<file path="config.mk">
export PLATFORM = asap7
export DESIGN_NAME = gpioemu_master
export DESIGN_NICKNAME = d
export VERILOG_FILES = /design/src/rtl/gpioemu_pkg.sv /design/src/rtl/gpioemu_bus_cycle.sv /design/src/rtl/gpioemu_master.sv
export SDC_FILE = /design/constraint.sdc
export NUM_CORES = 1
export LEC_CHECK = 0
export ABC_AREA = 1
export BUFFER_PORTS_ARGS = -buffer_cell BUFx4_ASAP7_75t_R
export CORE_MARGIN = 1
export CORE_UTILIZATION = 25
export CORNER = TC
export CTS_CLUSTER_SIZE = 20
export DETAILED_ROUTE_END_ITERATION = 10
export HOLD_SLACK_MARGIN = 3.0
export SYNTH_ARGS = -nofsm -noshare
export SYNTH_HDL_FRONTEND = slang
export SYNTH_HIERARCHICAL = 1
export SYNTH_MINIMUM_KEEP_SIZE = 0
export SYNTH_SLANG_ARGS = --single-unit
export TNS_END_PERCENT = 1
</file>
<file path="constraint.sdc">
# times in ps, capacitances in fF
create_clock -name clk -period 475 [get_ports clk]
set_input_delay 95 -clock clk [delete_from_list [all_inputs] [get_ports clk]]
set_output_delay 95 -clock clk [all_outputs]
set_load 1 [all_outputs]
</file>
<file path="src/rtl/gpioemu_pkg.sv">
// Shared definitions for the gpioemu register-side master: register map,
// status bit layout, state encodings and a popcount helper.
package gpioemu_pkg;

  localparam logic [15:0] ADDR_A1   = 16'h0380;
  localparam logic [15:0] ADDR_A2   = 16'h0388;
  localparam logic [15:0] ADDR_W    = 16'h0390;
  localparam logic [15:0] ADDR_L    = 16'h0398;
  localparam logic [15:0] ADDR_CTRL = 16'h03A0;

  localparam int STAT_READY_BIT = 1;
  localparam int STAT_VALID_BIT = 0;
  localparam logic [1:0]  STAT_DONE  = 2'b11;
  localparam logic [31:0] START_WORD = 32'h0000_0001;

  typedef enum logic [2:0] {
    ST_IDLE     = 3'd0,
    ST_WR_A1    = 3'd1,
    ST_WR_A2    = 3'd2,
    ST_WR_START = 3'd3,
    ST_POLL     = 3'd4,
    ST_RD_W     = 3'd5,
    ST_RD_L     = 3'd6,
    ST_RESP     = 3'd7
  } master_state_e;

  typedef enum logic [1:0] {
    PH_IDLE   = 2'd0,
    PH_SETUP  = 2'd1,
    PH_STROBE = 2'd2,
    PH_HOLD   = 2'd3
  } bus_phase_e;

  function automatic logic [5:0] popcount32(input logic [31:0] v);
    logic [5:0] c;
    c = '0;
    for (int i = 0; i < 32; i++) c = c + {5'b0, v[i]};
    return c;
  endfunction

endpackage

</file>
<file path="src/rtl/gpioemu_bus_cycle.sv">
// One peripheral register access: SETUP (1) -> STROBE (STROBE_CYCLES) -> HOLD (1).
// A new go may be taken in HOLD so back-to-back accesses have no idle gap.
module gpioemu_bus_cycle
  import gpioemu_pkg::*;
#(
  parameter int STROBE_CYCLES = 2
) (
  input  logic        clk,
  input  logic        reset,
  input  logic        go,
  input  logic        rd,
  input  logic [15:0] addr,
  input  logic [31:0] wdata,
  output logic        done,
  output logic [31:0] rdata,
  output logic [1:0]  phase_dbg,
  output logic [15:0] saddress,
  output logic        swr,
  output logic        srd,
  output logic [31:0] sdata_out,
  input  logic [31:0] sdata_in
);

  localparam int CW = (STROBE_CYCLES > 1) ? $clog2(STROBE_CYCLES) : 1;

  bus_phase_e  phase_q;
  logic [CW-1:0] cnt_q;
  logic        rd_q;
  logic [15:0] addr_q;
  logic [31:0] wdata_q;
  logic        swr_q;
  logic        srd_q;

  always_ff @(posedge clk) begin
    if (reset) begin
      phase_q <= PH_IDLE;
      cnt_q   <= '0;
      rd_q    <= 1'b0;
      addr_q  <= '0;
      wdata_q <= '0;
      swr_q   <= 1'b0;
      srd_q   <= 1'b0;
    end else begin
      case (phase_q)
        PH_IDLE, PH_HOLD: begin
          if (go) begin
            phase_q <= PH_SETUP;
            addr_q  <= addr;
            wdata_q <= wdata;
            rd_q    <= rd;
          end else begin
            phase_q <= PH_IDLE;
          end
        end
        PH_SETUP: begin
          phase_q <= PH_STROBE;
          cnt_q   <= '0;
          swr_q   <= ~rd_q;
          srd_q   <= rd_q;
        end
        PH_STROBE: begin
          if (cnt_q == CW'(STROBE_CYCLES - 1)) begin
            phase_q <= PH_HOLD;
            swr_q   <= 1'b0;
            srd_q   <= 1'b0;
          end else begin
            cnt_q <= cnt_q + CW'(1);
          end
        end
        default: phase_q <= PH_IDLE;
      endcase
    end
  end

  // rdata is only meaningful while done is high; the caller samples it on that edge.
  assign done      = (phase_q == PH_HOLD);
  assign rdata     = sdata_in;
  assign phase_dbg = phase_q;
  assign saddress  = addr_q;
  assign swr       = swr_q;
  assign srd       = srd_q;
  assign sdata_out = wdata_q;

endmodule

</file>
<file path="src/rtl/gpioemu_master.sv">
// Register-side master for the gpioemu multiplier: write operands, start,
// poll status, read W and L, return a response. Optional GPIOEMU_MASTER_POPCOUNT_CHECK_EN.
module gpioemu_master
  import gpioemu_pkg::*;
#(
  parameter int STROBE_CYCLES = 2,
  parameter int POLL_LIMIT    = 1024
) (
  input  logic        clk,
  input  logic        reset,
  input  logic        cmd_valid,
  output logic        cmd_ready,
  input  logic [23:0] cmd_a1,
  input  logic [23:0] cmd_a2,
  output logic        rsp_valid,
  input  logic        rsp_ready,
  output logic [31:0] rsp_w,
  output logic [23:0] rsp_l,
  output logic [1:0]  rsp_status,
  output logic        rsp_timeout,
  output logic        rsp_err,
  output logic [15:0] saddress,
  output logic        swr,
  output logic        srd,
  output logic [31:0] sdata_out,
  input  logic [31:0] sdata_in,
  output logic [2:0]  dbg_state,
  output logic [1:0]  dbg_bus_phase
);

  // Handshakes: a transfer happens on the rising edge where valid && ready;
  // the response stays valid with stable fields until that edge.
  localparam int PCW = $clog2(POLL_LIMIT + 1);

  master_state_e st_q, st_d;
  logic          cmd_ready_q;
  logic [23:0]   a2_q;
  logic [PCW-1:0] poll_cnt_q;
  logic [31:0]   rsp_w_q;
  logic [23:0]   rsp_l_q;
  logic [1:0]    rsp_status_q;
  logic          rsp_timeout_q;
  logic          rsp_valid_q;

  logic          accept;
  logic          timeout_hit;
  logic          bus_go, bus_rd, bus_done;
  logic [15:0]   bus_addr;
  logic [31:0]   bus_wdata, bus_rdata;
  logic [1:0]    status;

  assign accept = (st_q == ST_IDLE) && cmd_ready_q && cmd_valid;
  assign status = {bus_rdata[STAT_READY_BIT], bus_rdata[STAT_VALID_BIT]};

  // The next access is launched on the same edge the current one finishes.
  always_comb begin
    st_d        = st_q;
    timeout_hit = 1'b0;
    case (st_q)
      ST_IDLE:     if (accept)   st_d = ST_WR_A1;
      ST_WR_A1:    if (bus_done) st_d = ST_WR_A2;
      ST_WR_A2:    if (bus_done) st_d = ST_WR_START;
      ST_WR_START: if (bus_done) st_d = ST_POLL;
      ST_POLL: begin
        if (bus_done) begin
          if (status == STAT_DONE) begin
            st_d = ST_RD_W;
          end else if (poll_cnt_q == PCW'(POLL_LIMIT - 1)) begin
            st_d        = ST_RESP;
            timeout_hit = 1'b1;
          end
        end
      end
      ST_RD_W:     if (bus_done) st_d = ST_RD_L;
      ST_RD_L:     if (bus_done) st_d = ST_RESP;
      ST_RESP:     if (rsp_ready) st_d = ST_IDLE;
      default:     st_d = ST_IDLE;
    endcase

    bus_go = accept || (bus_done && (st_d inside {ST_WR_A2, ST_WR_START, ST_POLL,
                                                  ST_RD_W, ST_RD_L}));
    bus_rd    = 1'b0;
    bus_addr  = 16'h0000;
    bus_wdata = 32'h0;
    case (st_d)
      ST_WR_A1:    begin bus_addr = ADDR_A1;   bus_wdata = {8'h00, cmd_a1}; end
      ST_WR_A2:    begin bus_addr = ADDR_A2;   bus_wdata = {8'h00, a2_q};   end
      ST_WR_START: begin bus_addr = ADDR_CTRL; bus_wdata = START_WORD;      end
      ST_POLL:     begin bus_addr = ADDR_CTRL; bus_rd = 1'b1; end
      ST_RD_W:     begin bus_addr = ADDR_W;    bus_rd = 1'b1; end
      ST_RD_L:     begin bus_addr = ADDR_L;    bus_rd = 1'b1; end
      default:     ;
    endcase
  end

  always_ff @(posedge clk) begin
    if (reset) begin
      st_q          <= ST_IDLE;
      cmd_ready_q   <= 1'b0;
      a2_q          <= '0;
      poll_cnt_q    <= '0;
      rsp_w_q       <= '0;
      rsp_l_q       <= '0;
      rsp_status_q  <= '0;
      rsp_timeout_q <= 1'b0;
      rsp_valid_q   <= 1'b0;
    end else begin
      st_q        <= st_d;
      cmd_ready_q <= (st_d == ST_IDLE);
      if (accept) begin
        a2_q          <= cmd_a2;
        poll_cnt_q    <= '0;
        rsp_w_q       <= '0;
        rsp_l_q       <= '0;
        rsp_status_q  <= '0;
        rsp_timeout_q <= 1'b0;
      end
      if (st_q == ST_POLL && bus_done) begin
        poll_cnt_q   <= poll_cnt_q + PCW'(1);
        rsp_status_q <= status;
        if (timeout_hit) rsp_timeout_q <= 1'b1;
      end
      if (st_q == ST_RD_W && bus_done) rsp_w_q <= bus_rdata;
      if (st_q == ST_RD_L && bus_done) rsp_l_q <= bus_rdata[23:0];
      if (st_d == ST_RESP && st_q != ST_RESP) rsp_valid_q <= 1'b1;
      else if (st_q == ST_RESP && rsp_ready)  rsp_valid_q <= 1'b0;
    end
  end

`ifdef GPIOEMU_MASTER_POPCOUNT_CHECK_EN
  logic rsp_err_q;
  // W is already captured when L arrives; a timed-out transaction never reaches RD_L.
  always_ff @(posedge clk) begin
    if (reset || accept) begin
      rsp_err_q <= 1'b0;
    end else if (st_q == ST_RD_L && bus_done) begin
      rsp_err_q <= ({18'b0, popcount32(rsp_w_q)} != bus_rdata[23:0]);
    end
  end
  assign rsp_err = rsp_err_q;
`else
  assign rsp_err = 1'b0;
`endif

  gpioemu_bus_cycle #(.STROBE_CYCLES(STROBE_CYCLES)) u_bus (
    .clk       (clk),
    .reset     (reset),
    .go        (bus_go),
    .rd        (bus_rd),
    .addr      (bus_addr),
    .wdata     (bus_wdata),
    .done      (bus_done),
    .rdata     (bus_rdata),
    .phase_dbg (dbg_bus_phase),
    .saddress  (saddress),
    .swr       (swr),
    .srd       (srd),
    .sdata_out (sdata_out),
    .sdata_in  (sdata_in)
  );

  assign cmd_ready   = cmd_ready_q;
  assign rsp_valid   = rsp_valid_q;
  assign rsp_w       = rsp_w_q;
  assign rsp_l       = rsp_l_q;
  assign rsp_status  = rsp_status_q;
  assign rsp_timeout = rsp_timeout_q;
  assign dbg_state   = st_q;

endmodule

</file>
==> results of run 1 <==
==> layout by cell type, fill, tap and decap left out, drive strengths merged, types with 9 or more instances in the layout <==
| cell | Yosys | layout |
|---|---|---|
| NAND3 | 53 | 53 |
| OR3 | 28 | 28 |
| AO32 | 59 | 59 |
| TIELO | 1 | 19 |
| NOR2 | 30 | 30 |
| AND2 | 63 | 63 |
| OA21 | 9 | 9 |
| NAND2 | 41 | 41 |
| OAI21 | 79 | 79 |
| INV | 172 | 181 |
| OA211 | 29 | 29 |
| DFFHQN | 153 | 153 |
| AO21 | 12 | 12 |
| BUF | 107 | 245 |
| AOI21 | 58 | 58 |
==> routing by layer <==
metal / share of wire / routed length, um
M3: 0.44 / 1200
M5: 0.052 / 142
M4: 0.11 / 300
M2: 0.40 / 1090
M6: 0 / 0
M7: 0 / 0
==> cell type report <==
cell class                 instances  area, um2  area share
clock inverter                     9      0.787     0.00554
timing repair buffer             222       22.7       0.159
tie                               19      0.831     0.00584
multi-input combinational        477       53.5       0.376
inverter                         172       7.68      0.0540
sequential                       153       44.6       0.314
clock buffer                      23       7.46      0.0525
tap                              158       4.61      0.0324
==> where the power goes <==
group	total (W)	leakage [nW]	internal (W)	switching (W)
logic	0.000137	98.9	0.0000536	0.0000832
registers	0.000408	33.7	0.000401	0.00000609
clock network	0.000533	12.8	0.000348	0.000185
==> per-stage QoR <==
| step | instance area, um2 | std cells |
|---|---|---|
| after floorplan | 117 | 928 |
| after global placement | 134 | 1201 |
| after detailed placement | 134 | 1201 |
| after CTS | 142 | 1233 |
| after global routing | 142 | 1233 |
| final | 142 | 1233 |
==> state kept, by name, summed over array words and instances (netlist names) <==
signal	flops
u_bus/phase_dbg	2
u_bus/cnt_q	1
rsp_timeout	1
rsp_l	24
rsp_valid	1
rsp_w	32
u_bus/saddress	16
cmd_ready	1
u_bus/sdata_out	32
u_bus/srd	1
dbg_state	3
rsp_status	2
a2_q	24
poll_cnt_q	11
u_bus/rd_q	1
u_bus/swr	1
==> how the worst max path moves through the flow <==
stage | endpoint | startpoint
finish | u_bus/sdata_out[11]$_SDFFE_PP0P_ | dbg_state[1]$_SDFF_PP0_
global route | u_bus/sdata_out[10]$_SDFFE_PP0P_ | dbg_state[1]$_SDFF_PP0_
CTS | u_bus/sdata_out[9]$_SDFFE_PP0P_ | u_bus/phase_dbg[1]$_SDFFE_PP0P_
detailed placement | u_bus/sdata_out[21]$_SDFFE_PP0P_ | u_bus/phase_dbg[1]$_SDFFE_PP0P_
global placement | u_bus/sdata_out[10]$_SDFFE_PP0P_ | dbg_state[1]$_SDFF_PP0_
floorplan | u_bus/rd_q$_SDFFE_PP0P_ | u_bus/phase_dbg[1]$_SDFFE_PP0P_
==> kinds of logic after synthesis <==
family                    synth area share
xor gates and xnor gates           0.00289
other                             0.000378
and+or+nand+nor                      0.213
AOI/OAI and AO/OA                    0.247
buffers and inverters                0.153
DFF                                  0.385
==> worst reg2reg max path: stages (launching register included) <==
cell and delay, ps:
DFFHQNx1_ASAP7_75t_R 97, AND4x1_ASAP7_75t_R 73, OAI21x1_ASAP7_75t_R 33, NAND2x2_ASAP7_75t_R 24
NAND2x2_ASAP7_75t_R 13, AOI21x1_ASAP7_75t_R 15, OAI21x1_ASAP7_75t_R 19, BUFx6f_ASAP7_75t_R 41
NAND3x1_ASAP7_75t_R 90, AOI21x1_ASAP7_75t_R 14
==> reports/summary.txt, run 1 <==
======================================================================================
Worst hold slack after final layout .....................................      44.8 ps
Outcome ................................................................. finished clean
Worst-margin pin slew ...................................................       237 ps
Total power consumption of the routed design ............................    0.00108 W
Detail Route Antenna Nets ...............................................            0
Number of I/O port buffers ..............................................          199
Total CTS buffers .......................................................           17
Floorplan die height ....................................................      23.5 um
FFs w/ async S/R, synth .................................................            0
Worst setup SP type .....................................................         flop
CTS tree ................................................................        built
Via count of the first global-routing pass ..............................         7587
Sequence of cells on the critical path .................................. AND4x1, OAI21x1, NAND2x2, NAND2x2, AOI21x1, OAI21x1, BUFx6f, NAND3x1, AOI21x1
Time the final worst path needs with I/O delays and setup ...............       435 ps
Startpoint of the most critical register-to-register path ............... dbg_state[1]$_SDFF_PP0_
Horizontal extent of the die ............................................      23.5 um
Layout-stage area growth over the synthesis result ......................        22.7%
FF+latch count, synth ...................................................          153
Number of rows in the core area .........................................           79
Number of buffer and inverter stages on the critical path ...............            1
Worst-Skew Late Latency .................................................        81 ps
Syn avg cell area .......................................................    0.127 um2
Worst-case reg-to-reg path depth ........................................            9
Fraction of the cycle the final worst path needs ........................        0.915
Detailed-route via count ................................................         8081
Biggest area contributors in the synthesized netlist .................... DFFHQNx1_ASAP7_75t_R, OAI21x1_ASAP7_75t_R, NAND3x1_ASAP7_75t_R
M2 track demand over resource in global routing .........................        0.129
Biggest area consumer among synthesized cells ........................... DFFHQNx1_ASAP7_75t_R
Leakage .................................................................       145 nW
Number of top-level design ports ........................................          201
Hold-critical path depth ................................................            2
Count of H-tree levels built during CTS .................................            4
Slowest Stage Delay on Critical Path ....................................        97 ps
Most instantiated cells after synthesis ................................. INVx1_ASAP7_75t_R, DFFHQNx1_ASAP7_75t_R, BUFx2_ASAP7_75t_R
Pre-CTS worst setup slack ...............................................      64.1 ps
Logic depth of the worst setup path including buffers ...................            9
Category of the most critical setup path ................................ flop to flop
Number of different library cells in the post-synthesis netlist .........           32
PostCTS Resize Cnt ......................................................            0
Max clock buf depth .....................................................            2
Critical Path AT ........................................................       499 ps
Pin count of the biggest net entering global routing ....................           51
Power density over cell area ............................................  7580 mW/mm2
Syn Inst Count ..........................................................          910
Ys Warns ................................................................           33
Remaining DRCs ..........................................................            0
Total of fill cells in the finished design ..............................         2000
Detailed Routing Iterations Pass 1 ......................................            4
Hold bufs inserted after CTS ............................................            0
Final core utilization ..................................................        0.310
Synthesized cell area ...................................................      116 um2
Wire length of the first global-routing pass ............................      4.14 mm
Area share of the largest cell type after synthesis .....................        0.385
Max Fanout on Critical Path .............................................           49
Final number of hold-violating endpoints ................................            0
Fraction of layout instances using a drive strength above 1 .............        0.348
Aggregate global-route resource usage ...................................       0.0602
Number of failing setup endpoints in the final timing report ............            0
Fraction of the yosys area taken by sequential cells ....................        0.385
Min-delay src ...........................................................        reset
CTS Root Cell ........................................................... BUFx8_ASAP7_75t_R
Most crowded layer after global routing .................................           M2
Post-Route Skew .........................................................      6.72 ps
Clock slew at the register clock pins of the worst setup and hold paths .        14 ps
Setup Total Neg Slack ...................................................         0 ps
Delay-heaviest family, CP ............................................... simple AND/OR/NAND/NOR gates
CP Capture Type .........................................................         flop
Avg Vias per Cell .......................................................         6.55
M3 routing resource usage after global routing ..........................        0.105
End point of the most critical hold path ................................ u_bus/saddress[6]$_SDFFE_PP0P_
Setup repair after global routing missed its margin .....................           no
Max Freq ................................................................     2.30 GHz
DRC marker count from the first detailed-route iteration ................          149
Remaining Overflow, GRT .................................................            0
Number of antenna cells inserted ........................................            0
Setup Buffers After CTS .................................................            0
Global placer's final weighted congestion ...............................        0.539
Worst rel slew slack ....................................................        0.259
Worst hold-check path type .............................................. primary input to flop
Slack of the critical path ..............................................      40.4 ps
Detailed Route WL .......................................................      2.73 mm
Peak supply drop ........................................................    0.00391 V
Final Max Slew Viols ....................................................            0
Clock Sinks .............................................................          153
Number of violations of the max-capacitance limit .......................            0
Routed WL per cell ......................................................      2.21 um
Reg2reg setup slack .....................................................        40 ps
Initial standard-cell utilization of the core ...........................        0.253
Worst flop-to-flop path endpoint ........................................ u_bus/sdata_out[11]$_SDFFE_PP0P_
Cell at the slowest stage of the critical path .......................... DFFHQNx1_ASAP7_75t_R
Area of the die .........................................................      553 um2
Top-count cell post-synth ............................................... INVx1_ASAP7_75t_R
Hpwl dp .................................................................      1.94 mm
M4 Track Usage GR .......................................................       0.0359
Req. time, crit path ....................................................       539 ps
Most used flip-flop cell after synthesis ................................ DFFHQNx1_ASAP7_75t_R
Nets ....................................................................         1146
Placeable Area ..........................................................      458 um2
======================================================================================
Power figures use the tool's default switching activity.
==> inputs of run 2 (changes only) <==
--- a/config.mk
+++ b/config.mk
@@ -10,6 +10,7 @@
 export CORE_MARGIN = 1
 export CORE_UTILIZATION = 25
 export CORNER = TC
+export CTS_BUF_LIST = BUFx2_ASAP7_75t_R BUFx4_ASAP7_75t_R BUFx8_ASAP7_75t_R
 export CTS_CLUSTER_SIZE = 20
 export DETAILED_ROUTE_END_ITERATION = 10
 export HOLD_SLACK_MARGIN = 3.0
==> run 2 against run 1 <==
Count of clock-buffer cells in the layout decreased by 6. Sequential cell count did not move. Core utilization decreased by 0.88 points. Die area stayed put. Setup slack lost 0.77 ps. Critical path depth unchanged. Clock skew shrank 1.7 ps. Total power down 22%. Sequential share of layout area grew 0.91 points. Sequential power is essentially flat. Largest power group is now sequential cells.
==> reports/summary.txt, run 2 (synthesis results as in run 1) <==
======================================================================================
Category of the most critical setup path ................................ flop to flop
Remaining Overflow, GRT .................................................            0
Multi-input combinational cell area .....................................     53.5 um2
Pin count of the biggest net entering global routing ....................           51
Total power consumption of the routed design ............................   0.000837 W
Max Freq ................................................................     2.30 GHz
Leakage .................................................................       138 nW
Setup Buffers After CTS .................................................            0
Power density over cell area ............................................  6060 mW/mm2
Clock network power share ...............................................        0.353
Combined flip-flop and latch cell area ..................................     44.6 um2
Remaining DRCs ..........................................................            0
Worst-Skew Late Latency .................................................        68 ps
DRC marker count from the first detailed-route iteration ................          148
Post-Route Skew .........................................................      4.99 ps
CTS tree ................................................................        built
Fraction of power consumed by combinational cells .......................        0.164
Worst-margin pin slew ...................................................       248 ps
Number of top-level design ports ........................................          201
Max Fanout on Critical Path .............................................           49
Worst setup SP type .....................................................         flop
Initial standard-cell utilization of the core ...........................        0.253
Time the final worst path needs with I/O delays and setup ...............       435 ps
Most common cell after layout, fill and taps aside ...................... BUFx4_ASAP7_75t_R
Hold bufs inserted after CTS ............................................            0
Peak supply drop ........................................................    0.00286 V
Layout-stage area growth over the synthesis result ......................        19.3%
Number of antenna cells inserted ........................................            0
Detailed Route WL .......................................................      2.72 mm
Placeable Area ..........................................................      458 um2
Setup Total Neg Slack ...................................................         0 ps
Clock Sinks .............................................................          153
Global placer's final weighted congestion ...............................        0.539
Nets ....................................................................         1146
Worst rel slew slack ....................................................        0.226
Detailed-route via count ................................................         8096
Detail Route Antenna Nets ...............................................            0
Count of H-tree levels built during CTS .................................            4
Slowest Stage Delay on Critical Path ....................................        98 ps
Total CTS buffers .......................................................           17
P_sw ....................................................................   0.000250 W
Critical Path AT ........................................................       490 ps
Total of fill cells in the finished design ..............................         2018
Sequence of cells on the critical path .................................. AND4x1, OAI21x1, NAND2x2, NAND2x2, AOI21x1, OAI21x1, BUFx6f, NAND3x1, AOI21x1
Fraction of the cycle the final worst path needs ........................        0.917
Cell at the slowest stage of the critical path .......................... DFFHQNx1_ASAP7_75t_R
Clock slew at the register clock pins of the worst setup and hold paths .        18 ps
Area of the die .........................................................      553 um2
Req. time, crit path ....................................................       530 ps
Number of violations of the max-capacitance limit .......................            0
Via count of the first global-routing pass ..............................         7557
Number of I/O port buffers ..............................................          199
CP Capture Type .........................................................         flop
Commonest non-fill, non-tap cells in the layout ......................... BUFx4_ASAP7_75t_R, INVx1_ASAP7_75t_R, DFFHQNx1_ASAP7_75t_R
Final Max Slew Viols ....................................................            0
Sequential Power Share ..................................................        0.483
Worst hold-check path type .............................................. primary input to flop
Horizontal extent of the die ............................................      23.5 um
PostCTS Resize Cnt ......................................................            0
Fraction of layout instances using a drive strength above 1 .............        0.348
Detailed Routing Iterations Pass 1 ......................................            3
Floorplan die height ....................................................      23.5 um
P_int ...................................................................   0.000587 W
Max clock buf depth .....................................................            2
Setup repair after global routing missed its margin .....................           no
CTS Root Cell ........................................................... BUFx8_ASAP7_75t_R
Outcome ................................................................. finished clean
Number of failing setup endpoints in the final timing report ............            0
Final number of hold-violating endpoints ................................            0
Number of rows in the core area .........................................           79
Aggregate global-route resource usage ...................................       0.0599
Hpwl dp .................................................................      1.94 mm
Routed WL per cell ......................................................      2.21 um
Avg Vias per Cell .......................................................         6.57
Wire length of the first global-routing pass ............................      4.13 mm
Sw Ratio ................................................................        0.298
======================================================================================
-- run 2: cell type report --
cell class	count	area share
Clock buffer	17	0.0215
Clock inverter	15	0.00908
Inverter	172	0.0556
Multi-Input combinational cell	477	0.387
Sequential cell	153	0.323
Tap cell	158	0.0333
Tie cell	19	0.00602
Timing Repair Buffer	222	0.164
-- run 2: per-layer routing --
| metal | vias up | part of all wire | wire [um] | global-route usage |
|---|---|---|---|---|
| M1 | 3237 | - | - | - |
| M2 | 4293 | 0.40 | 1090 | 0.130 |
| M3 | 437 | 0.44 | 1190 | 0.104 |
| M4 | 127 | 0.11 | 300 | 0.0359 |
| M5 | 2 | 0.051 | 139 | 0.0280 |
| M6 | 0 | 0 | 0 | 0 |
| M7 | - | 0 | 0 | 0 |
-- run 2: metrics by stage --
step	instance area (um2)	std cells	hold WS (ps)	setup slack (ps)	util
after CTS	138	1233	52.8	54.5	0.301
after floorplan	117	928	59.0	59.4	-
after global placement	134	1201	61.6	68.4	0.292
final	138	1233	56.8	39.6	0.301
after detailed placement	134	1201	62.2	64.1	0.292
after global routing	138	1233	51.6	27.2	0.301
-- run 2: worst paths after layout --
kind,from,endpoint,slack (ps),cells after the start
worst min-delay path,reset,u_bus/saddress[9]$_SDFFE_PP0P_,57,2
worst max register to register,dbg_state[1]$_SDFF_PP0_,u_bus/sdata_out[7]$_SDFFE_PP0P_,40,9
worst min register to register,poll_cnt_q[6]$_SDFFE_PP0P_,poll_cnt_q[6]$_SDFFE_PP0P_,62,1
worst max-delay path,dbg_state[1]$_SDFF_PP0_,u_bus/sdata_out[7]$_SDFFE_PP0P_,40,9
-- run 2: power groups by stage --
stage	Sequential [W]	Combinational (W)	Clock [W]
after global routing	0.000404	0.000144	0.000315
after global placement	0.000418	0.000138	0
after floorplan	0.000417	0.000119	0
after detailed placement	0.000418	0.000138	0
after CTS	0.000405	0.000139	0.000302
final	0.000405	0.000137	0.000296
-- run 2: critical path, delay by kind of cell (launching register included) --
| family | cells | cell delay [ps] |
|---|---|---|
| AO/OA/AOI/OAI | 4 | 80 |
| AND/OR/NAND/NOR | 4 | 161 |
| flip-flops | 1 | 98 |
| buffers and inverters | 1 | 41 |
==> inputs of run 3 (changes only) <==
--- a/config.mk
+++ b/config.mk
@@ -6,7 +6,7 @@
 export NUM_CORES = 1
 export LEC_CHECK = 0
 export ABC_AREA = 1
-export BUFFER_PORTS_ARGS = -buffer_cell BUFx4_ASAP7_75t_R
+export BUFFER_PORTS_ARGS = -buffer_cell BUFx2_ASAP7_75t_R
 export CORE_MARGIN = 1
 export CORE_UTILIZATION = 25
 export CORNER = TC
==> run 3 against run 2 <==
Die area unchanged. Non-clock buffer count shrank 3. Setup slack worse by 25 ps. Fmax down 5.4%. Core utilization decreased by 1.0 points. Wire length is 0.22% higher. Count of clock-buffer cells in the layout is 1 higher.
==> reports/summary.txt, run 3 (synthesis results as in run 1) <==
======================================================================================
Min-delay src ...........................................................  sdata_in[0]
Setup Buffers After CTS .................................................            0
Setup repair after global routing missed its margin .....................           no
Max Fanout on Critical Path .............................................           49
Category of the most critical setup path ................................ flop to flop
Nets ....................................................................         1143
PostCTS Resize Cnt ......................................................            0
Number of rows in the core area .........................................           79
Remaining Overflow, GRT .................................................            0
Area of placed instances ................................................      128 um2
Worst hold-check path type .............................................. primary input to flop
Post-Route Skew .........................................................      4.80 ps
Number of top-level design ports ........................................          201
Multi-input combinational cell area .....................................     53.6 um2
Number of violations of the max-capacitance limit .......................            0
Number of I/O port buffers ..............................................          199
Leakage .................................................................       123 nW
Total power consumption of the routed design ............................   0.000856 W
Area of the die .........................................................      553 um2
Detailed Routing Iterations Pass 1 ......................................            4
Remaining DRCs ..........................................................            0
Worst-case reg-to-reg path depth ........................................           13
Peak supply drop ........................................................    0.00316 V
Routed WL per cell ......................................................      2.22 um
P_sw ....................................................................   0.000268 W
CTS tree ................................................................        built
DRC marker count from the first detailed-route iteration ................          205
Outcome ................................................................. finished clean
Final number of hold-violating endpoints ................................            0
Most common cell after layout, fill and taps aside ...................... BUFx2_ASAP7_75t_R
Initial standard-cell utilization of the core ...........................        0.253
Total CTS buffers .......................................................           17
Post-route standard cell area excluding fillers .........................      134 um2
Dpl cells ...............................................................         1198
Worst rel slew slack ....................................................        0.287
M4 Track Usage GR .......................................................       0.0409
Worst-margin pin slew ...................................................       228 ps
Critical Path AT ........................................................       519 ps
Sw Ratio ................................................................        0.313
Fraction of the cycle the final worst path needs ........................        0.969
Clock Sinks .............................................................          153
Wire length of the first global-routing pass ............................      4.17 mm
Sequential Power Share ..................................................        0.472
Layout-stage area growth over the synthesis result ......................        15.3%
Detailed-route via count ................................................         8230
Total of fill cells in the finished design ..............................         2062
Clock slew at the register clock pins of the worst setup and hold paths .        20 ps
Placeable Area ..........................................................      458 um2
Detail Route Antenna Nets ...............................................            0
Global placer's final weighted congestion ...............................        0.550
Number of cells in the finished layout apart from fillers ...............         1230
Power density over cell area ............................................  6410 mW/mm2
P_int ...................................................................   0.000588 W
Most crowded layer after global routing .................................           M2
Startpoint of the most critical register-to-register path ............... u_bus/phase_dbg[0]$_SDFFE_PP0P_
Reg2reg setup slack .....................................................        15 ps
Number of antenna cells inserted ........................................            0
Clock network power share ...............................................        0.382
Req. time, crit path ....................................................       534 ps
Max Freq ................................................................     2.17 GHz
Commonest non-fill, non-tap cells in the layout ......................... BUFx2_ASAP7_75t_R, INVx1_ASAP7_75t_R, DFFHQNx1_ASAP7_75t_R
M3 routing resource usage after global routing ..........................        0.101
Via count of the first global-routing pass ..............................         7746
Floorplan die height ....................................................      23.5 um
Time the final worst path needs with I/O delays and setup ...............       460 ps
Hold-critical path depth ................................................            2
Combined flip-flop and latch cell area ..................................     44.6 um2
Fraction of layout instances using a drive strength above 1 .............        0.347
CP Capture Type .........................................................         flop
Hold bufs inserted after CTS ............................................            0
Aggregate global-route resource usage ...................................       0.0604
Pin count of the biggest net entering global routing ....................           57
End point of the most critical hold path ................................ rsp_status[0]$_SDFFE_PP0P_
Worst setup SP type .....................................................         flop
Max clock buf depth .....................................................            2
Number of failing setup endpoints in the final timing report ............            0
Worst flop-to-flop path endpoint ........................................ u_bus/sdata_out[4]$_SDFFE_PP0P_
Worst-Skew Late Latency .................................................        68 ps
CTS Root Cell ........................................................... BUFx8_ASAP7_75t_R
Setup Total Neg Slack ...................................................         0 ps
Fraction of power consumed by combinational cells .......................        0.147
Detailed Route WL .......................................................      2.73 mm
Final Max Slew Viols ....................................................            0
Horizontal extent of the die ............................................      23.5 um
Avg Vias per Cell .......................................................         6.69
Hpwl dp .................................................................      1.94 mm
M2 track demand over resource in global routing .........................        0.133
Count of H-tree levels built during CTS .................................            4
======================================================================================
[run 3: cell types whose count changed in the layout (fill, tap and decap cells not counted), sizes merged]
cell / change
INV: -5
CKINVDC: +4
BUF: -2
[run 3: worst max path at each step]
stage	startpoint	end
3_5_place_dp	u_bus/phase_dbg[0]$_SDFFE_PP0P_	u_bus/sdata_out[2]$_SDFFE_PP0P_
6_report	u_bus/phase_dbg[0]$_SDFFE_PP0P_	u_bus/sdata_out[4]$_SDFFE_PP0P_
4_1_cts	u_bus/phase_dbg[0]$_SDFFE_PP0P_	u_bus/sdata_out[2]$_SDFFE_PP0P_
5_1_grt	u_bus/phase_dbg[0]$_SDFFE_PP0P_	u_bus/sdata_out[5]$_SDFFE_PP0P_
3_3_place_gp	u_bus/phase_dbg[0]$_SDFFE_PP0P_	u_bus/sdata_out[13]$_SDFFE_PP0P_
2_1_floorplan	u_bus/phase_dbg[1]$_SDFFE_PP0P_	u_bus/rd_q$_SDFFE_PP0P_
[run 3: routing by layer]
metal	vias to the layer above	routed length [um]
M1	3232	-
M2	4412	1110
M6	0	0
M3	463	1140
M5	0	150
M4	123	322
M7	-	0
[run 3: per-stage QoR]
| step | hold WS, ps | setup slack [ps] | util |
|---|---|---|---|
| final | 51.4 | 14.7 | 0.291 |
| after global routing | 44.7 | 10.1 | 0.291 |
| after CTS | 46.8 | 18.7 | 0.291 |
| after detailed placement | 62.7 | 23.3 | 0.279 |
| after global placement | 61.9 | 28.9 | 0.279 |
| after floorplan | 59.0 | 59.4 | - |
[run 3: area by class of cell]
| cell class | instances | share of cell area |
|---|---|---|
| Multi-Input combinational cell | 477 | 0.401 |
| Clock buffer | 18 | 0.0236 |
| Tap cell | 158 | 0.0345 |
| Timing Repair Buffer | 219 | 0.124 |
| Clock inverter | 14 | 0.0182 |
| Tie cell | 19 | 0.00622 |
| Sequential cell | 153 | 0.334 |
| Inverter | 172 | 0.0575 |
[run 3: worst max-delay path, cell delays in order, from the launching register on]
cell,delay [ps]
DFFHQNx1_ASAP7_75t_R,84
NOR2x2_ASAP7_75t_R,38
INVx2_ASAP7_75t_R,26
AOI21x1_ASAP7_75t_R,18
NAND2x1_ASAP7_75t_R,14
NAND3x1_ASAP7_75t_R,20
NOR2x2_ASAP7_75t_R,19
NAND2x2_ASAP7_75t_R,16
NAND2x2_ASAP7_75t_R,12
AOI21x1_ASAP7_75t_R,14
OAI21x1_ASAP7_75t_R,19
BUFx6f_ASAP7_75t_R,42
NAND3x1_ASAP7_75t_R,58
AOI21x1_ASAP7_75t_R,15
[run 3: power by group through the flow]
stage	sequential, W	clock [W]	combinational, W
2_1_floorplan	0.000417	0	0.000119
3_3_place_gp	0.000419	0	0.000127
3_5_place_dp	0.000419	0	0.000127
4_1_cts	0.000404	0.000334	0.000127
5_1_grt	0.000404	0.000346	0.000133
6_report	0.000404	0.000327	0.000126
